### config.mk
export PLATFORM = ihp-sg13g2
export DESIGN_NAME = fp_div_seq
export DESIGN_NICKNAME = d
export VERILOG_FILES = /design/src/rtl/fp_div_seq.sv
export SDC_FILE = /design/constraint.sdc
export NUM_CORES = 1
export LEC_CHECK = 0
export BUFFER_PORTS_ARGS = -buffer_cell sg13g2_buf_2
export CAP_MARGIN = 20
export CORE_MARGIN = 20
export CORE_UTILIZATION = 45
export DETAILED_ROUTE_END_ITERATION = 12
export PLACE_DENSITY_LB_ADDON = 0.15
export SYNTH_ARGS = -nofsm -noshare
export SYNTH_HDL_FRONTEND = slang
export SYNTH_SLANG_ARGS = --single-unit
### constraint.sdc
create_clock -name clk -period 3 [get_ports clk]
set_input_delay 0.6 -clock clk [delete_from_list [all_inputs] [get_ports clk]]
set_output_delay 0.6 -clock clk [all_outputs]
set_load 0.02 [all_outputs]
### src/rtl/fp_div_seq.sv
// fp_div_seq: IEEE-754 single-precision divider, restoring division at one quotient bit per cycle.
// Latency: out_valid 28 cycles after acceptance for finite nonzero operands, 2 cycles for special operands.
// Backpressure: one operation in flight; in_ready only in IDLE, result held in DONE until out_ready.
module fp_div_seq #(
    parameter string round = "away_zero"
) (
    input  logic        clk,
    input  logic        rst,
    input  logic [31:0] a,
    input  logic [31:0] b,
    input  logic        in_valid,
    output logic        in_ready,
    output logic [31:0] z,
    output logic [7:0]  status,
    output logic        out_valid,
    input  logic        out_ready
);

    // Rounding modes. "away_zero" is directed rounding away from zero:
    // any nonzero guard or sticky bumps the magnitude.
    localparam logic [1:0] RM_AWAY = 2'd0;
    localparam logic [1:0] RM_ZERO = 2'd1;
    localparam logic [1:0] RM_NEAR = 2'd2;
    localparam logic [1:0] RMODE   = (round == "IEEE_near") ? RM_NEAR :
                                     (round == "to_zero")   ? RM_ZERO : RM_AWAY;

    // status bit positions; bit 7 is always 0
    localparam int ST_ZERO = 0;
    localparam int ST_INF  = 1;
    localparam int ST_NAN  = 2;
    localparam int ST_TINY = 3;
    localparam int ST_HUGE = 4;
    localparam int ST_INX  = 5;
    localparam int ST_DZ   = 6;

    localparam logic [4:0] LAST_STEP = 5'd25;

    typedef enum logic [2:0] {IDLE, SPECIAL, DIVIDE, ROUND, DONE} state_t;

    state_t      state_q, state_d;
    logic [31:0] a_q, a_d, b_q, b_d;
    logic [24:0] rem_q, rem_d;
    logic [25:0] quo_q, quo_d;
    logic [4:0]  cnt_q, cnt_d;
    logic [31:0] z_q, z_d;
    logic [7:0]  status_q, status_d;

    // operand classification (denormals count as zero)
    logic sign;
    logic a_zero, a_inf, a_nan, b_zero, b_inf, b_nan;
    logic acc_special;
    logic [31:0] spec_z;
    logic [7:0]  spec_st;

    // division step
    logic [24:0] mb;
    logic        ge;
    logic [24:0] diff;

    // rounding / packing
    logic               lead, guard, sticky, rup, carry;
    logic [23:0]        mant24;
    logic [24:0]        mant25;
    logic [22:0]        frac;
    logic signed [9:0]  e_raw, e_fin;
    logic [31:0]        rnd_z;
    logic [7:0]         rnd_st;

    // Special-operand resolution, in priority order: NaN, x/0, inf/x, zero result.
    always_comb begin
        sign    = a_q[31] ^ b_q[31];
        a_zero  = (a_q[30:23] == 8'h00);
        b_zero  = (b_q[30:23] == 8'h00);
        a_inf   = (a_q[30:23] == 8'hFF) && (a_q[22:0] == 23'd0);
        b_inf   = (b_q[30:23] == 8'hFF) && (b_q[22:0] == 23'd0);
        a_nan   = (a_q[30:23] == 8'hFF) && (a_q[22:0] != 23'd0);
        b_nan   = (b_q[30:23] == 8'hFF) && (b_q[22:0] != 23'd0);
        acc_special = (a[30:23] == 8'h00) || (a[30:23] == 8'hFF) ||
                      (b[30:23] == 8'h00) || (b[30:23] == 8'hFF);
        spec_z  = '0;
        spec_st = '0;
        if (a_nan || b_nan || (a_zero && b_zero) || (a_inf && b_inf)) begin
            spec_z          = 32'h7FC0_0000;
            spec_st[ST_NAN] = 1'b1;
        end else if (b_zero && !a_inf) begin
            spec_z          = {sign, 8'hFF, 23'd0};
            spec_st[ST_INF] = 1'b1;
            spec_st[ST_DZ]  = 1'b1;
        end else if (a_inf) begin
            spec_z          = {sign, 8'hFF, 23'd0};
            spec_st[ST_INF] = 1'b1;
        end else begin
            spec_z           = {sign, 31'd0};
            spec_st[ST_ZERO] = 1'b1;
        end
    end

    // One restoring-division step: subtract divisor if it fits, then shift remainder.
    always_comb begin
        mb   = {2'b01, b_q[22:0]};
        ge   = (rem_q >= mb);
        diff = ge ? (rem_q - mb) : rem_q;
    end

    // Normalize the 26-bit quotient, round, and pack with overflow/underflow handling.
    always_comb begin
        lead   = quo_q[25];
        mant24 = lead ? quo_q[25:2] : quo_q[24:1];
        guard  = lead ? quo_q[1] : quo_q[0];
        sticky = (lead & quo_q[0]) | (|rem_q);
        if (RMODE == RM_NEAR) begin
            rup = guard & (sticky | mant24[0]);
        end else if (RMODE == RM_ZERO) begin
            rup = 1'b0;
        end else begin
            rup = guard | sticky;
        end
        mant25 = {1'b0, mant24} + {24'd0, rup};
        carry  = mant25[24];
        frac   = carry ? mant25[23:1] : mant25[22:0];
        e_raw  = $signed({2'b00, a_q[30:23]}) - $signed({2'b00, b_q[30:23]})
               + 10'sd127 - $signed({9'd0, ~lead});
        e_fin  = e_raw + $signed({9'd0, carry});
        rnd_st = '0;
        if (e_fin >= 10'sd255) begin
            rnd_z           = {sign, 8'hFF, 23'd0};
            rnd_st[ST_HUGE] = 1'b1;
            rnd_st[ST_INF]  = 1'b1;
            rnd_st[ST_INX]  = 1'b1;
        end else if (e_fin <= 10'sd0) begin
            rnd_z           = {sign, 31'd0};
            rnd_st[ST_TINY] = 1'b1;
            rnd_st[ST_ZERO] = 1'b1;
            rnd_st[ST_INX]  = 1'b1;
        end else begin
            rnd_z          = {sign, e_fin[7:0], frac};
            rnd_st[ST_INX] = guard | sticky;
        end
    end

    // FSM next-state, datapath next values and handshake outputs.
    always_comb begin
        state_d   = state_q;
        a_d       = a_q;
        b_d       = b_q;
        rem_d     = rem_q;
        quo_d     = quo_q;
        cnt_d     = cnt_q;
        z_d       = z_q;
        status_d  = status_q;
        in_ready  = 1'b0;
        out_valid = 1'b0;
        case (state_q)
            IDLE: begin
                in_ready = 1'b1;
                if (in_valid) begin
                    a_d     = a;
                    b_d     = b;
                    rem_d   = {2'b01, a[22:0]};
                    quo_d   = '0;
                    cnt_d   = '0;
                    state_d = acc_special ? SPECIAL : DIVIDE;
                end
            end
            SPECIAL: begin
                z_d      = spec_z;
                status_d = spec_st;
                state_d  = DONE;
            end
            DIVIDE: begin
                rem_d = diff << 1;
                quo_d = {quo_q[24:0], ge};
                cnt_d = cnt_q + 5'd1;
                if (cnt_q == LAST_STEP) begin
                    state_d = ROUND;
                end
            end
            ROUND: begin
                z_d      = rnd_z;
                status_d = rnd_st;
                state_d  = DONE;
            end
            DONE: begin
                out_valid = 1'b1;
                if (out_ready) begin
                    state_d = IDLE;
                end
            end
            default: state_d = IDLE;
        endcase
    end

    // State and datapath registers; reset aborts any operation in flight.
    always_ff @(posedge clk) begin
        if (rst) begin
            state_q  <= IDLE;
            a_q      <= '0;
            b_q      <= '0;
            rem_q    <= '0;
            quo_q    <= '0;
            cnt_q    <= '0;
            z_q      <= '0;
            status_q <= '0;
        end else begin
            state_q  <= state_d;
            a_q      <= a_d;
            b_q      <= b_d;
            rem_q    <= rem_d;
            quo_q    <= quo_d;
            cnt_q    <= cnt_d;
            z_q      <= z_d;
            status_q <= status_d;
        end
    end

    assign z      = z_q;
    assign status = status_q;

endmodule
### ihp-sg13g2_excerpts/config.mk
# Excerpt of ihp-sg13g2/config.mk
# The design's config.mk overrides what is set with ?=.
export DONT_USE_CELLS += \
sg13g2_lgcp_1 \
sg13g2_sighold \
sg13g2_slgcp_1 \
sg13g2_dfrbp_2
export IO_PLACER_V ?= Metal2
export IO_PLACER_H ?= Metal3
export MIN_ROUTING_LAYER    ?= Metal2
export MAX_ROUTING_LAYER    ?= Metal5
### ihp-sg13g2_excerpts/tech.lef
# Excerpt of ihp-sg13g2/lef/sg13g2_tech.lef
LAYER Metal2
  TYPE ROUTING ;
  DIRECTION VERTICAL ;
  PITCH 0.48 ;
  WIDTH 0.20 ;
END Metal2
LAYER Metal3
  TYPE ROUTING ;
  DIRECTION HORIZONTAL ;
  PITCH 0.42 ;
  WIDTH 0.20 ;
END Metal3
LAYER Metal4
  TYPE ROUTING ;
  DIRECTION VERTICAL ;
  PITCH 0.48 ;
  WIDTH 0.20 ;
END Metal4
LAYER Metal5
  TYPE ROUTING ;
  DIRECTION HORIZONTAL ;
  PITCH 0.42 ;
  WIDTH 0.20 ;
END Metal5
# Excerpt of ihp-sg13g2/lef/sg13g2_stdcell.lef
SITE CoreSite
  CLASS CORE ;
  SIZE 0.48 BY 3.78 ;
END CoreSite
### ihp-sg13g2_excerpts/setRC.tcl
# Excerpt of ihp-sg13g2/setRC.tcl
# Resistance in kohm and capacitance in pF, per um of wire. Final timing uses extracted values instead.
set_layer_rc -layer Metal2 -resistance 2.53519E-03 -capacitance 1.69121E-04
set_layer_rc -layer Metal3 -resistance 1.54329E-03 -capacitance 1.82832E-04
set_layer_rc -layer Metal4 -resistance 6.31424E-04 -capacitance 1.66454E-04
set_layer_rc -layer Metal5 -resistance 6.84051E-04 -capacitance 8.57431E-05
set_wire_rc -signal -resistance 2.07259E-03 -capacitance 1.73072E-04
set_wire_rc -clock -resistance 2.48603E-03 -capacitance 1.44812E-04
### ihp-sg13g2_excerpts/cells.lib
/* An excerpt, not the whole library; the values are those that the flow read. It holds, for a
   selection of cell families, the type with the most total area after synthesis (run 1). Some cells
   of the worst setup path after synthesis (run 1) are included. Some of that path's arcs have their
   delay table, with only the index points near the path's slews and loads. Of an arc's conditions,
   only those that set its delay on the path are kept. Everything else is left out. */
/* ihp-sg13g2/lib/sg13g2_stdcell_typ_1p20V_25C.lib */
library (sg13g2_stdcell_typ_1p20V_25C) {
  delay_model : table_lookup;
  capacitive_load_unit (1,pf);
  leakage_power_unit : "1pW";
  time_unit : "1ns";
  voltage_unit : "1V";
  nom_temperature : 25;
  nom_voltage : 1.2;
  operating_conditions (sg13g2_stdcell_typ_1p20V_25C) {
    process : 1;
    temperature : 25;
    voltage : 1.2;
  }
  lu_table_template (TIMING_DELAY_7x7ds1) {
    variable_1 : input_net_transition;
    variable_2 : total_output_net_capacitance;
  }
  cell (sg13g2_a21oi_1) {
    area : 9.072;
    cell_leakage_power : 114.477;
    pin (Y) {
      direction : "output";
      function : "!((A1*A2)+B1)";
    }
    pin (A1) {
      direction : "input";
      capacitance : 0.00301392;
    }
    pin (A2) {
      direction : "input";
      capacitance : 0.00304949;
    }
    pin (B1) {
      direction : "input";
      capacitance : 0.00287829;
    }
  }
  cell (sg13g2_a221oi_1) {
    area : 14.5152;
    pin (Y) {
      direction : "output";
      function : "!((A1*A2)+(B1*B2)+C1)";
      timing () {
        related_pin : "B1";
        timing_sense : negative_unate;
        timing_type : combinational;
        when : "(A1 * !A2 * B2 * !C1)";
        cell_rise (TIMING_DELAY_7x7ds1) {
          index_1 ("0.0186, 0.0966, 0.174");
          index_2 ("0.001, 0.0234");
          values ( \
            "0.0954356, 0.296232", \
            "0.122105, 0.32595", \
            "0.141586, 0.351917" \
          );
        }
      }
    }
    pin (A1) {
      direction : "input";
      capacitance : 0.00296655;
    }
    pin (A2) {
      direction : "input";
      capacitance : 0.00300247;
    }
    pin (B1) {
      direction : "input";
      capacitance : 0.00292453;
    }
    pin (B2) {
      direction : "input";
      capacitance : 0.00302059;
    }
    pin (C1) {
      direction : "input";
      capacitance : 0.0028559;
    }
  }
  cell (sg13g2_buf_1) {
    area : 7.2576;
    cell_leakage_power : 110.317;
    pin (X) {
      direction : "output";
      function : "A";
    }
    pin (A) {
      direction : "input";
      capacitance : 0.00226339;
    }
  }
  cell (sg13g2_buf_2) {
    area : 9.072;
    pin (X) {
      direction : "output";
      function : "A";
      timing () {
        related_pin : "A";
        timing_sense : positive_unate;
        timing_type : combinational;
        cell_fall (TIMING_DELAY_7x7ds1) {
          index_1 ("0.0186, 0.0966, 0.174");
          index_2 ("0.001, 0.0468, 0.078");
          values ( \
            "0.0610477, 0.122568, 0.157706", \
            "0.0973287, 0.160149, 0.195372", \
            "0.121182, 0.185907, 0.221283" \
          );
        }
      }
    }
    pin (A) {
      direction : "input";
      capacitance : 0.00261926;
    }
  }
  cell (sg13g2_dfrbpq_1) {
    area : 48.9888;
    cell_leakage_power : 510.516;
    pin (Q) {
      direction : "output";
      function : "IQ";
    }
    pin (CLK) {
      direction : "input";
      capacitance : 0.00276968;
    }
    pin (D) {
      direction : "input";
      capacitance : 0.00141962;
    }
    pin (RESET_B) {
      direction : "input";
      capacitance : 0.00508666;
    }
    ff (IQ,IQN) {
      clear : "RESET_B'";
      clocked_on : "CLK";
      next_state : "D";
    }
  }
  cell (sg13g2_mux2_1) {
    area : 18.144;
    pin (X) {
      direction : "output";
      function : "(!S*A0)+(S*A1)";
      timing () {
        related_pin : "S";
        timing_sense : positive_unate;
        timing_type : combinational;
        when : "(!A0 * A1)";
        cell_fall (TIMING_DELAY_7x7ds1) {
          index_1 ("0.0186, 0.0966");
          index_2 ("0.001, 0.0234, 0.039");
          values ( \
            "0.108231, 0.174103, 0.210186", \
            "0.13872, 0.20482, 0.241274" \
          );
        }
      }
    }
    pin (A0) {
      direction : "input";
      capacitance : 0.00278055;
    }
    pin (A1) {
      direction : "input";
      capacitance : 0.00288461;
    }
    pin (S) {
      direction : "input";
      capacitance : 0.00505031;
    }
  }
  cell (sg13g2_nand2_1) {
    area : 7.2576;
    cell_leakage_power : 81.2456;
    pin (Y) {
      direction : "output";
      function : "!(A*B)";
    }
    pin (A) {
      direction : "input";
      capacitance : 0.00288593;
    }
    pin (B) {
      direction : "input";
      capacitance : 0.00297812;
    }
  }
  cell (sg13g2_nor2b_1) {
    area : 9.072;
    pin (Y) {
      direction : "output";
      function : "!(A+!B_N)";
      timing () {
        related_pin : "B_N";
        timing_sense : positive_unate;
        timing_type : combinational;
        cell_rise (TIMING_DELAY_7x7ds1) {
          index_1 ("0.0186, 0.0966");
          index_2 ("0.001, 0.0234");
          values ( \
            "0.0718906, 0.203199", \
            "0.105429, 0.236985" \
          );
        }
      }
    }
    pin (A) {
      direction : "input";
      capacitance : 0.00292348;
    }
    pin (B_N) {
      direction : "input";
      capacitance : 0.00226593;
    }
  }
  cell (sg13g2_xnor2_1) {
    area : 14.5152;
    pin (Y) {
      direction : "output";
      function : "!(A^B)";
      timing () {
        related_pin : "B";
        timing_sense : positive_unate;
        timing_type : combinational;
        when : "A";
        cell_fall (TIMING_DELAY_7x7ds1) {
          index_1 ("0.0186, 0.0966");
          index_2 ("0.001, 0.0234");
          values ( \
            "0.0719399, 0.16319", \
            "0.103958, 0.197621" \
          );
        }
      }
    }
    pin (A) {
      direction : "input";
      capacitance : 0.00562179;
    }
    pin (B) {
      direction : "input";
      capacitance : 0.00508831;
    }
  }
}
* Yosys cells after proc, flatten, opt, wreduce, memory -nomap -nowiden
Cells that the tools add are included.
** Storage, ports and cells
- RAM bits :: 0
- Bits of input ports :: 68
- Logic and storage cells :: 102
- Register bits :: 163
- Bits in latches :: 0
- Memories kept :: 0
- Bits in read-only memories :: 0
** Cells by class
- Reduce and logical (&&, ||, !) cells :: 30
- Divide/modulo/power cells :: 0
- Multiplexer cells :: 37
- Multiply operators :: 0
- Magnitude comparators :: 3
- Bitwise gates (word level) :: 5
- Add/sub/neg operators :: 7
- Equality and inequality tests :: 12
- Shifts and indexed selects :: 0
** Operator list (count)
- $mux 31 :: 4
- $pmux 32 s2 :: 1
- $pmux 26 s2 :: 1
- $pmux 25 s2 :: 1
- $mux 24 :: 2
- $logic_not 23->1 :: 2
- $reduce_bool 23->1 :: 2
- $eq 8x8->1 const B :: 4
- $logic_not 8->1 :: 4
- $mux 32 :: 1
- $mux 26 :: 1
- $add 24x1->25 :: 1
- $ge 25x24->1 :: 1
- $mux 25 :: 1
- $reduce_or 25->1 :: 1
- $sub 24x24->24 :: 1
- $mux 23 :: 1
- $pmux 8 s2 :: 1
- $mux 1 :: 15
- $pmux 3 s4 :: 1
- $add 10x2->10 :: 1
- $add 9x8->10 const B :: 1
- $ge 10x9->1 const B :: 1
- $le 10x1->1 const B :: 1
- 24 further kinds :: 44

* Longest topological paths before layout
Gate-level depths: netlist (run 1).
- Depth after elaboration :: 9
- Depth in mapped cells :: 17
- Depth with buffers taken out :: 12

* Worst setup path before layout (run 1)
No wires, ideal clock.
- Path kind :: register to register
- Start point :: register b_q[0]
- End point :: register rem_q[22]
- Required time :: 2.872 ns
- Clock period less this slack :: 2.069 ns
- Arrival time :: 1.941 ns
- Slack :: 0.931 ns
- Stages on the path, launching flop included :: 16
- Cell sequence :: dfrbpq_1 -> nor2b_1 -> a21oi_1 -> a221oi_1 -> buf_1 -> a221oi_1 -> or4_1 -> buf_2 -> a221oi_1 -> buf_1 -> nor4_1 -> or4_1 -> mux2_1 -> xnor2_1 -> a22oi_1 -> a21oi_1
** On the way
- Cells in the longest elaborated chain, start to end :: 3
** RTL lines
- start, declared :: RTL line 41 : logic [31:0] a_q, a_d, b_q, b_d;
- start signal, assigned :: RTL line 198 : b_q <= '0;
- start signal, assigned :: RTL line 207 : b_q <= b_d;
- $sub 24x24->24 / $ge 25x24->1 (equally long branches) :: RTL line 102, 101
- $mux 24 * :: RTL line 102 : diff = ge ? (rem_q - mb) : rem_q;
- $pmux 25 s2 * :: RTL line 153 : case (state_q)
- end signal, assigned :: RTL line 208 : rem_q <= rem_d;
- end, declared :: RTL line 42 : logic [24:0] rem_q, rem_d;
Mark *: on every way between the ends. The rest lies on a longest branch, timed or not.
A chain may end at the register's enable or synchronous reset.

* Worst setup path in the final report (run 1)
- Start point :: register b_q[23]
- End point :: register z_q[13] (netlist: z[13])
** On the way
- Cells in the longest elaborated chain, start to end :: 8
** RTL lines
- $sub 8x8->9 :: RTL line 121 : e_raw = $signed({2'b00, a_q[30:23]}) - $signed({2'b00, b_q[30:23]})
- $add 9x8->10 :: RTL line 122 : + 10'sd127 - $signed({9'd0, ~lead});
- $sub 10x2->10 :: RTL line 122
- $add 10x2->10 :: RTL line 123 : e_fin = e_raw + $signed({9'd0, carry});
- $le 10x1->1 :: RTL line 130 : end else if (e_fin <= 10'sd0) begin
- $mux 31 :: RTL line 130
- $mux 31 :: RTL line 125 : if (e_fin >= 10'sd255) begin
- $pmux 32 s2 * :: RTL line 153
- end signal, assigned :: RTL line 211 : z_q <= z_d;
- end, declared :: RTL line 45 : logic [31:0] z_q, z_d;
Marks and branches as above.

* Cells and area after synthesis (run 1), for the excerpt's cell types
** Cells by type
- dfrbpq_1 :: count 162, area 7936.2 um^2
- nand2_1 :: count 210, area 1524.1 um^2
- a21oi_1 :: count 136, area 1233.8 um^2
- buf_1 :: count 119, area 863.7 um^2
- xnor2_1 :: count 46, area 667.7 um^2
- a221oi_1 :: count 35, area 508.0 um^2
- mux2_1 :: count 15, area 272.2 um^2
- nor2b_1 :: count 29, area 263.1 um^2
- buf_2 :: count 10, area 90.7 um^2
- types not in the excerpt (30) :: count 572, area 5425.2 um^2
- all cells :: count 1334, area 18784.6 um^2

* Worst setup path after synthesis (run 1), arc by arc
No wires, ideal clock.
** Start of the path
- Path kind :: register to register
- Clock arrival at the launching flip-flop :: 0.0000 ns
** Arcs
- dfrbpq_1 :: arc CLK->Q, edges rise->rise, input slew 0.0000 ns, fanout 5, load 0.0137 pF, arc delay 0.1842 ns
- nor2b_1 :: arc B_N->Y, edges rise->rise, input slew 0.0659 ns, fanout 2, load 0.0083 pF, arc delay 0.1351 ns
- a21oi_1 :: arc A2->Y, edges rise->fall, input slew 0.0913 ns, fanout 3, load 0.0080 pF, arc delay 0.1028 ns
- a221oi_1 :: arc B1->Y, edges fall->rise, input slew 0.0724 ns, fanout 1, load 0.0023 pF, arc delay 0.1255 ns
- buf_1 :: arc A->X, edges rise->rise, input slew 0.1008 ns, fanout 6, load 0.0182 pF, arc delay 0.1351 ns
- a221oi_1 :: arc C1->Y, edges rise->fall, input slew 0.0843 ns, fanout 3, load 0.0085 pF, arc delay 0.0695 ns
- or4_1 :: arc B->X, edges fall->fall, input slew 0.1106 ns, fanout 1, load 0.0026 pF, arc delay 0.2176 ns
- buf_2 :: arc A->X, edges fall->fall, input slew 0.0411 ns, fanout 7, load 0.0212 pF, arc delay 0.0988 ns
- a221oi_1 :: arc B1->Y, edges fall->rise, input slew 0.0454 ns, fanout 1, load 0.0023 pF, arc delay 0.1163 ns
- buf_1 :: arc A->X, edges rise->rise, input slew 0.0995 ns, fanout 5, load 0.0154 pF, arc delay 0.1262 ns
- nor4_1 :: arc D->Y, edges rise->fall, input slew 0.0732 ns, fanout 1, load 0.0025 pF, arc delay 0.0478 ns
- or4_1 :: arc B->X, edges fall->fall, input slew 0.0475 ns, fanout 2, load 0.0082 pF, arc delay 0.2190 ns
- mux2_1 :: arc S->X, edges fall->fall, input slew 0.0586 ns, fanout 1, load 0.0051 pF, arc delay 0.1358 ns
- xnor2_1 :: arc B->Y, edges fall->fall, input slew 0.0416 ns, fanout 1, load 0.0030 pF, arc delay 0.0894 ns
- a22oi_1 :: arc B2->Y, edges fall->rise, input slew 0.0451 ns, fanout 1, load 0.0031 pF, arc delay 0.0710 ns
- a21oi_1 :: arc A2->Y, edges rise->fall, input slew 0.0770 ns, fanout 1, load 0.0014 pF, arc delay 0.0672 ns
** At the end point
- Arrival time :: 1.9411 ns
- Required time :: 2.8716 ns
- Slack :: 0.9305 ns

==> flow_metrics.env, run 1 <==
export IMPL_yosysMostFrequentCell="nand2_1"
export IMPL_die_x_microns=244
export IMPL_timing_rr_end="z[13]"
export IMPL_report_final_slew_viol_count=0
export IMPL_start_kind="register"
export IMPL_grt_max_degree=17
export IMPL_vdd_drop_max_mv=6.80
export IMPL_power_density_nw_per_um2=414
export IMPL_netlist_area_sq_um=18800
export IMPL_hold_path_class="reg2reg"
export IMPL_clk_transition_reported_paths_ps=30
export IMPL_postCtsSetupBuffers=0
export IMPL_worst_slack_ps=427
export IMPL_num_rows=53
export IMPL_dr_pass1_iters=4
export IMPL_grt_pass1_wl_microns=62900
export IMPL_io_pins=110
export IMPL_start_util_pct=46.0
export IMPL_violations="max-fanout violations"
export IMPL_synth_cell_types=39
export IMPL_synth_seq_cells=162
export IMPL_seq_area_frac_synth_pct=42.2
export IMPL_postCtsResizedCells=0
export IMPL_r2r_slack_ps=430
export IMPL_area_delta_synth_final_pct=17.8
export IMPL_cp_data_required_time_ps=3230
export IMPL_yosys_area_top_type_share_pct=42.2
export IMPL_worst_slew_pin_slew_ps=437
export IMPL_p_switching_mw=2.92
export IMPL_reg2reg_depth=15
export IMPL_final_nets=1690
export IMPL_core_area_sq_um=40900
export IMPL_wl_per_cell_microns=24.7
export IMPL_drc=0
export IMPL_r2r_start="b_q[23]"
export IMPL_fill_cells=2390
export IMPL_die_h_microns=244
export IMPL_first_iter_violations=487
export IMPL_fmax_mhz=389
export IMPL_seqPwrFrac_pct=42.1
export IMPL_hpwl_microns=32000
export IMPL_power_leakage_nw=1260
export IMPL_yosys_top_cells_area="dfrbpq_1, nand2_1, a21oi_1, buf_1, o21ai_1"
export IMPL_hp_start="z[3]"
export IMPL_cts_buffers=49
export IMPL_synth_top_area_cell="dfrbpq_1"
export IMPL_nWellTaps=0
export IMPL_synthTopCellsByCount="nand2_1, dfrbpq_1, a21oi_1"
export IMPL_num_vias=9680
export IMPL_avgViaCountPerCell=5.97
export IMPL_synth_yosys_warnings=1
export IMPL_final_cell_count_no_fill=1622
export IMPL_cpPeakStageDelay_ps=230
export IMPL_endpoint="z[13]"
export IMPL_drv_fanout=1
export IMPL_criticalPathCategory="reg2reg"
export IMPL_pwr_share_comb_pct=32.7
export IMPL_switching_share_pct=31.9
export IMPL_ys_flop_type="dfrbpq_1"
export IMPL_syn_instance_count=1334
export IMPL_ant_nets=0
export IMPL_crit_top_cell="o21ai_1"
export IMPL_die_area_sq_um=59700
export IMPL_drive_gt1_share_pct=10.2
export IMPL_status="complete, but fails checks"
export IMPL_root_buffer="buf_8"
export IMPL_cp_startpoint="b_q[23]"
export IMPL_fin_crit_sh_pct=85.8
export IMPL_finalSetupViolCount=0
export IMPL_dp_cells=1571
export IMPL_cp_max_fo=8
export IMPL_crit_slowest_cell="dfrbpq_1"
export IMPL_clock_skew_ps=6.10
export IMPL_detailedPlace_worstSlack_ps=441
export IMPL_cts_buffer_depth=3
export IMPL_finalCriticalPeriod_ps=2570
export IMPL_max_cap_viol_count=0
export IMPL_rsz0062_at_grt="false"
export IMPL_gp_congestion=0.531
export IMPL_slew_headroom_pct=82.6
export IMPL_setup_tns_ps=0
export IMPL_antenna_found_initial=0
export IMPL_grt_pass1_vias=9840
export IMPL_cts_sinks=162
export IMPL_arrival_ps=2810
export IMPL_htree_levels=5
export IMPL_ctsHoldBuffers=0
export IMPL_drt_wl_total_microns=40100
export IMPL_syn_avg_cell_area_sq_um=14.1
export IMPL_endpoint_kind="register"
export IMPL_cts_tree="built"
export IMPL_grt_overflow_total=0
export IMPL_crit_path_cell_trace="nor2b_2 -> a221oi_1 -> o21ai_1 -> o21ai_1 -> o21ai_1 -> a221oi_1 -> nor3_1 -> buf_1 -> xor2_1 -> a221oi_1 -> nor3_2 -> nand4_1 -> buf_1 -> buf_1 -> o21ai_1"
export IMPL_finalHoldViolCount=0
export IMPL_port_buffers=108
export IMPL_antenna_cells=0
export IMPL_grtUsageTotal_pct=8.95
export IMPL_clk_latency_ps=370
export IMPL_pwr_share_clk_pct=25.3
export IMPL_internal_power_mw=6.24
[flip-flops by register name (all words and copies together), names as in the netlist]
signal   flops
rem_q       25
cnt_q        5
b_q         32
state_q      3
z           32
quo_q       26
a_q         32
status       7
[critical path, delay by kind of cell (launching register included)]
family	cells	cell delay (ps)
compound gates	7	950
xor+xnor	1	140
buf+inv	3	530
flops	1	230
simple gates	4	600
[cell families (layout without fill, tap and decap cells)]
kind of cell / after synthesis / after routing / synth area share, %
AND/OR/NAND/NOR: 581 / 581 / 26.5
multiplexers: 15 / 15 / 1.45
other: 2 / 163 / 0.0773
buffers and inverters: 181 / 308 / 7.02
AO/OA/AOI/OAI: 330 / 330 / 17.8
XOR/XNOR: 63 / 63 / 4.87
flip-flops: 162 / 162 / 42.2
[how the worst min path moves through the flow]
stage / slack (ps) / endpoint / depth (start not counted)
after floorplan: 280 / a_q[14] / 2
after global placement: 270 / z[15] / 2
after detailed placement: 280 / z[3] / 2
after CTS: 280 / z[3] / 2
after global routing: 290 / z[10] / 2
final: 280 / z[3] / 2
[metal layers]
| metal | wire (microns) | GRT usage (%) |
|---|---|---|
| Metal2 | 21700 | 22.8 |
| Metal4 | 1210 | 0.207 |
| Metal5 | 6 | 0 |
| Metal3 | 17100 | 13.8 |
[power by group through the flow]
stage          clock (mW)  combinational [mW]  sequential (mW)
2_1_floorplan           0                2.38             3.68
3_3_place_gp            0                2.93             3.88
3_5_place_dp            0                2.97             3.88
4_1_cts              2.33                2.99             3.86
5_1_grt              2.43                3.34             3.91
6_report             2.31                2.99             3.86
[metrics by stage]
step	total power [mW]	cell area, sq um	hold WS (ps)	util, %
final	9.16	22100	278	54.1
after global routing	9.69	22100	292	54.1
after CTS	9.18	22100	283	54.1
after detailed placement	6.85	20600	275	50.4
after global placement	6.81	20600	273	50.4
after floorplan	6.06	20000	277	-
[cells in the final DEF, fill, tap and decap left out, types with 24 or more instances in the layout]
cell type / instances
a21oi_1: 136
a221oi_1: 35
a22oi_1: 45
and2_1: 24
buf_1: 103
buf_2: 108
buf_8: 33
dfrbpq_1: 162
inv_1: 48
nand2_1: 210
nand2b_1: 34
nand3_1: 27
nand4_1: 24
nor2_1: 110
nor2b_1: 29
nor3_1: 34
nor4_1: 37
o21ai_1: 93
tiehi: 162
xnor2_1: 46
[area by class of cell]
type | count | area (sq um) | share of cell area, %
multi-input cells | 989 | 9520 | 43.0
flip-flops and latches | 162 | 7940 | 35.9
repair buffers | 211 | 1730 | 7.81
clock buffers | 49 | 1500 | 6.80
tie cells | 163 | 1180 | 5.35
inverters | 46 | 250 | 1.13
clock inverters | 2 | 10.9 | 0.0492
No activity file was read; power rests on OpenSTA's default activity.
==> inputs of run 2 (changes only) <==
--- a/config.mk
+++ b/config.mk
@@ -7,7 +7,6 @@
 export LEC_CHECK = 0
 export BUFFER_PORTS_ARGS = -buffer_cell sg13g2_buf_2
 export CAP_MARGIN = 20
-export CORE_MARGIN = 20
 export CORE_UTILIZATION = 45
 export DETAILED_ROUTE_END_ITERATION = 12
 export PLACE_DENSITY_LB_ADDON = 0.15
==> flow_metrics.env, run 2 (synthesis gave the netlist of run 1 again) <==
export IMPL_status="complete, but fails checks"
export IMPL_violations="max-fanout violations"
export IMPL_max_cap_viol_count=0
export IMPL_dr_pass1_iters=4
export IMPL_die_area_sq_um=57300
export IMPL_grt_max_degree=17
export IMPL_drt_wl_total_microns=39400
export IMPL_htree_levels=5
export IMPL_vdd_drop_max_mv=17.0
export IMPL_root_buffer="buf_8"
export IMPL_fin_crit_sh_pct=87.5
export IMPL_antenna_cells=0
export IMPL_finalCriticalPeriod_ps=2630
export IMPL_io_pins=110
export IMPL_grt_pass1_vias=9916
export IMPL_area_delta_synth_final_pct=17.5
export IMPL_start_kind="register"
export IMPL_grt_overflow_total=0
export IMPL_clock_skew_ps=6.98
export IMPL_metal3_length_microns=17000
export IMPL_drc=0
export IMPL_cp_data_required_time_ps=3230
export IMPL_place_area_sq_um=20600
export IMPL_hpwl_microns=31200
export IMPL_r2r_start="quo_q[25]"
export IMPL_cp_startpoint="quo_q[25]"
export IMPL_power_leakage_nw=1260
export IMPL_layout_common_cells="nand2_1, dfrbpq_1, tiehi"
export IMPL_cts_sinks=162
export IMPL_ctsHoldBuffers=0
export IMPL_multiInputGateArea_sq_um=9520
export IMPL_die_h_microns=239
export IMPL_fill_cells=2404
export IMPL_p_total_mw=9.13
export IMPL_design_area_sq_um=22100
export IMPL_cts_tree="built"
export IMPL_setup_tns_ps=0
export IMPL_slew_headroom_pct=84.7
export IMPL_avgViaCountPerCell=6.01
export IMPL_worst_slew_pin_slew_ps=384
export IMPL_drv_fanout=1
export IMPL_grt_pass1_wl_microns=62800
export IMPL_final_common_cell="nand2_1"
export IMPL_drive_gt1_share_pct=10.5
export IMPL_finalHoldViolCount=0
export IMPL_criticalPathCategory="reg2reg"
export IMPL_clk_latency_ps=370
export IMPL_cp_max_fo=7
export IMPL_num_vias=9691
export IMPL_port_buffers=108
export IMPL_wl_metal2_microns=21200
export IMPL_die_x_microns=239
export IMPL_power_density_nw_per_um2=414
export IMPL_hold_path_class="reg2reg"
export IMPL_antenna_found_initial=0
export IMPL_report_final_slew_viol_count=0
export IMPL_start_util_pct=46.0
export IMPL_nWellTaps=0
export IMPL_fmax_mhz=381
export IMPL_ant_nets=0
export IMPL_regArea_sq_um=7940
export IMPL_cts_buffer_depth=3
export IMPL_gp_congestion=0.544
export IMPL_hp_start="z[12]"
export IMPL_wl_metal4_microns=1210
export IMPL_clk_transition_reported_paths_ps=30
export IMPL_core_area_sq_um=40900
export IMPL_wl_per_cell_microns=24.5
export IMPL_grtUsageTotal_pct=9.15
export IMPL_first_iter_violations=584
export IMPL_finalSetupViolCount=0
export IMPL_rsz0062_at_grt="false"
export IMPL_cts_buffers=49
export IMPL_num_rows=53
export IMPL_arrival_ps=2860
export IMPL_endpoint_kind="register"
export IMPL_final_nets=1681
## run 2: changes by cell type in the layout (fill, tap and decap cells not counted), sizes merged
cell,change
buf,-9
## run 2: repair_timing
item                       in CTS  in global routing
setup buffers                   0                  0
resized for setup               0                  1
setup endpoints to repair       0                  7
## run 2: worst paths after layout
path | end | cells past startpoint | slack, ps
hold reg to reg | z[12] | 2 | 280
setup reg to reg | z[2] | 13 | 370
hold / removal | z[12] | 2 | 280
setup / recovery | z[2] | 13 | 370
## run 2: area by class of cell
class	count	share of cell area, %
sequential	162	35.9
inverter	46	1.13
tie	163	5.36
timing repair buffer	202	7.58
multi-input combinational	989	43.1
clock inverter	2	0.0493
clock buffer	49	6.81
## run 2: through the flow
stage | utilization [%] | worst slack (ps) | hold WS [ps] | cells
CTS | 54.0 | 271 | 284 | 1613
global route | 54.0 | 79.3 | 290 | 1613
detailed placement | 50.3 | 286 | 276 | 1562
finish | 54.0 | 375 | 278 | 1613
floorplan | - | 931 | 277 | 1495
global placement | 50.3 | 384 | 273 | 1562
## run 2: power breakdown
group | total (mW) | switching, mW | internal, mW
Combinational | 2.97 | 1.83 | 1.14
Sequential | 3.84 | 0.335 | 3.51
Clock | 2.32 | 0.735 | 1.58
Total | 9.13 | 2.90 | 6.23
## run 2: layer usage
metal	GRT usage (%)	share of wire, %
Metal2	23.2	54
Metal4	0	3.1
Metal3	14.3	43
Metal5	0	0.0051
## run 2: worst max-delay path, cell delays in order, from the launching register on
cell and delay [ps]:
dfrbpq_1 210, buf_1 150, and2_1 140, nor4_1 230, nand4_1 310, nand4_1 160
nor4_2 100, xnor2_1 140, a221oi_1 220, a221oi_1 100, nor3_2 120, nand4_1 320
buf_2 200, o21ai_1 110
==> inputs of run 3 (changes only) <==
--- a/config.mk
+++ b/config.mk
@@ -7,7 +7,7 @@
 export LEC_CHECK = 0
 export BUFFER_PORTS_ARGS = -buffer_cell sg13g2_buf_2
 export CAP_MARGIN = 20
-export CORE_UTILIZATION = 45
+export CORE_UTILIZATION = 50
 export DETAILED_ROUTE_END_ITERATION = 12
 export PLACE_DENSITY_LB_ADDON = 0.15
 export SYNTH_ARGS = -nofsm -noshare
==> flow_metrics.env, run 3 (synthesis gave the netlist of run 1 again) <==
export IMPL_antenna_cells=0
export IMPL_final_common_cell="nand2_1"
export IMPL_clock_skew_ps=9.92
export IMPL_die_area_sq_um=52400
export IMPL_ctsHoldBuffers=0
export IMPL_finalHoldViolCount=0
export IMPL_status="complete, but fails checks"
export IMPL_port_buffers=108
export IMPL_finalCriticalPeriod_ps=2690
export IMPL_rsz0062_at_grt="false"
export IMPL_start_kind="register"
export IMPL_ant_nets=0
export IMPL_vdd_drop_max_mv=14.1
export IMPL_grt_overflow_total=0
export IMPL_arrival_ps=2940
export IMPL_place_area_sq_um=20600
export IMPL_io_pins=110
export IMPL_cts_tree="built"
export IMPL_setup_tns_ps=0
export IMPL_violations="max-fanout violations"
export IMPL_grtUsageTotal_pct=9.69
export IMPL_first_iter_violations=422
export IMPL_hold_path_class="reg2reg"
export IMPL_max_cap_viol_count=0
export IMPL_cpPeakStageDelay_ps=280
export IMPL_cts_buffer_depth=3
export IMPL_num_rows=50
export IMPL_area_delta_synth_final_pct=17.6
export IMPL_endpoint_kind="register"
export IMPL_die_x_microns=229
export IMPL_fin_crit_sh_pct=89.8
export IMPL_power_leakage_nw=1000
export IMPL_wl_per_cell_microns=23.7
export IMPL_power_density_nw_per_um2=412
export IMPL_grt_pass1_vias=9632
export IMPL_start_util_pct=51.4
export IMPL_num_vias=9681
export IMPL_cts_sinks=162
export IMPL_clk_transition_reported_paths_ps=30
export IMPL_crit_slowest_cell="nor3_1"
export IMPL_drive_gt1_share_pct=10.5
export IMPL_design_area_sq_um=22100
export IMPL_multiInputGateArea_sq_um=9520
export IMPL_regArea_sq_um=7940
export IMPL_crit_path_cell_trace="nor2b_2 -> a221oi_1 -> o21ai_1 -> o21ai_1 -> o21ai_1 -> a221oi_1 -> nor3_1 -> buf_1 -> xor2_1 -> a221oi_1 -> nor3_2 -> nand4_1 -> buf_1 -> buf_1 -> o21ai_1"
export IMPL_finalSetupViolCount=0
export IMPL_avgViaCountPerCell=5.99
export IMPL_cp_max_fo=8
export IMPL_drc=0
export IMPL_drv_fanout=1
export IMPL_cp_data_required_time_ps=3240
export IMPL_clk_latency_ps=370
export IMPL_layout_common_cells="nand2_1, dfrbpq_1, tiehi"
export IMPL_antenna_found_initial=0
export IMPL_crit_top_cell="o21ai_1"
export IMPL_worst_slew_pin_slew_ps=363
export IMPL_hpwl_microns=30400
export IMPL_fmax_mhz=371
export IMPL_nWellTaps=0
export IMPL_report_final_slew_viol_count=0
export IMPL_grt_pass1_wl_microns=60400
export IMPL_root_buffer="buf_8"
export IMPL_gp_congestion=0.524
export IMPL_slew_headroom_pct=85.5
export IMPL_fill_cells=2019
export IMPL_final_nets=1684
export IMPL_grt_max_degree=17
export IMPL_criticalPathCategory="reg2reg"
export IMPL_core_area_sq_um=36600
export IMPL_die_h_microns=229
export IMPL_postCtsSetupBuffers=0
export IMPL_postCtsResizedCells=0
export IMPL_htree_levels=5
export IMPL_cts_buffers=49
export IMPL_dr_pass1_iters=5
export IMPL_drt_wl_total_microns=38400
-- run 3: area by class of cell --
class | count | share of cell area, %
Tie cell | 163 | 5.36
Inverter | 46 | 1.13
Timing Repair Buffer | 205 | 7.65
Sequential cell | 162 | 35.9
Clock inverter | 2 | 0.0493
Multi-Input combinational cell | 989 | 43.1
Clock buffer | 49 | 6.81
-- run 3: path summary, 6_finish.rpt --
kind / endpoint / from / slack [ps] / cells after the start
worst max-delay path: z[18] / b_q[23] / 310 / 15
worst max register to register: z[18] / b_q[23] / 310 / 15
worst min register to register: z[0] / z[0] / 280 / 2
worst min-delay path: z[0] / z[0] / 280 / 2
-- run 3: critical path: cells and delay by family (launching register included) --
family                    cells  cell delay, ps
AOI/OAI and AO/OA             7             950
and+or+nand+nor               4             690
buffers and inverters         3             560
DFF                           1             230
xor gates and xnor gates      1             140
-- run 3: stage by stage --
stage          hold WS (ps)  util [%]  setup WS, ps  total power [mW]  cells
3_5_place_dp            275      56.3           332              6.79   1565
6_report                278      60.4           307              9.10   1616
2_1_floorplan           277         -           931              6.06   1495
4_1_cts                 283      60.4           313              9.11   1616
5_1_grt                 293      60.4          89.9              9.61   1616
3_3_place_gp            275      56.3           475              6.74   1565
-- run 3: metal layers --
metal | up-vias | wire length (microns) | GRT usage [%] | share of wire (%)
Metal1 | 5110 | - | - | -
Metal2 | 4325 | 20400 | 24.4 | 53
Metal3 | 244 | 16400 | 15.1 | 43
Metal4 | 2 | 1530 | 0.267 | 4.0
Metal5 | - | 4 | 0 | 0.010
-- run 3: power breakdown --
part           switching (mW)  total (mW)  internal (mW)
Combinational            1.81        2.95           1.14
Clock                   0.712        2.29           1.58
Sequential              0.344        3.85           3.51
Total                    2.87        9.10           6.23
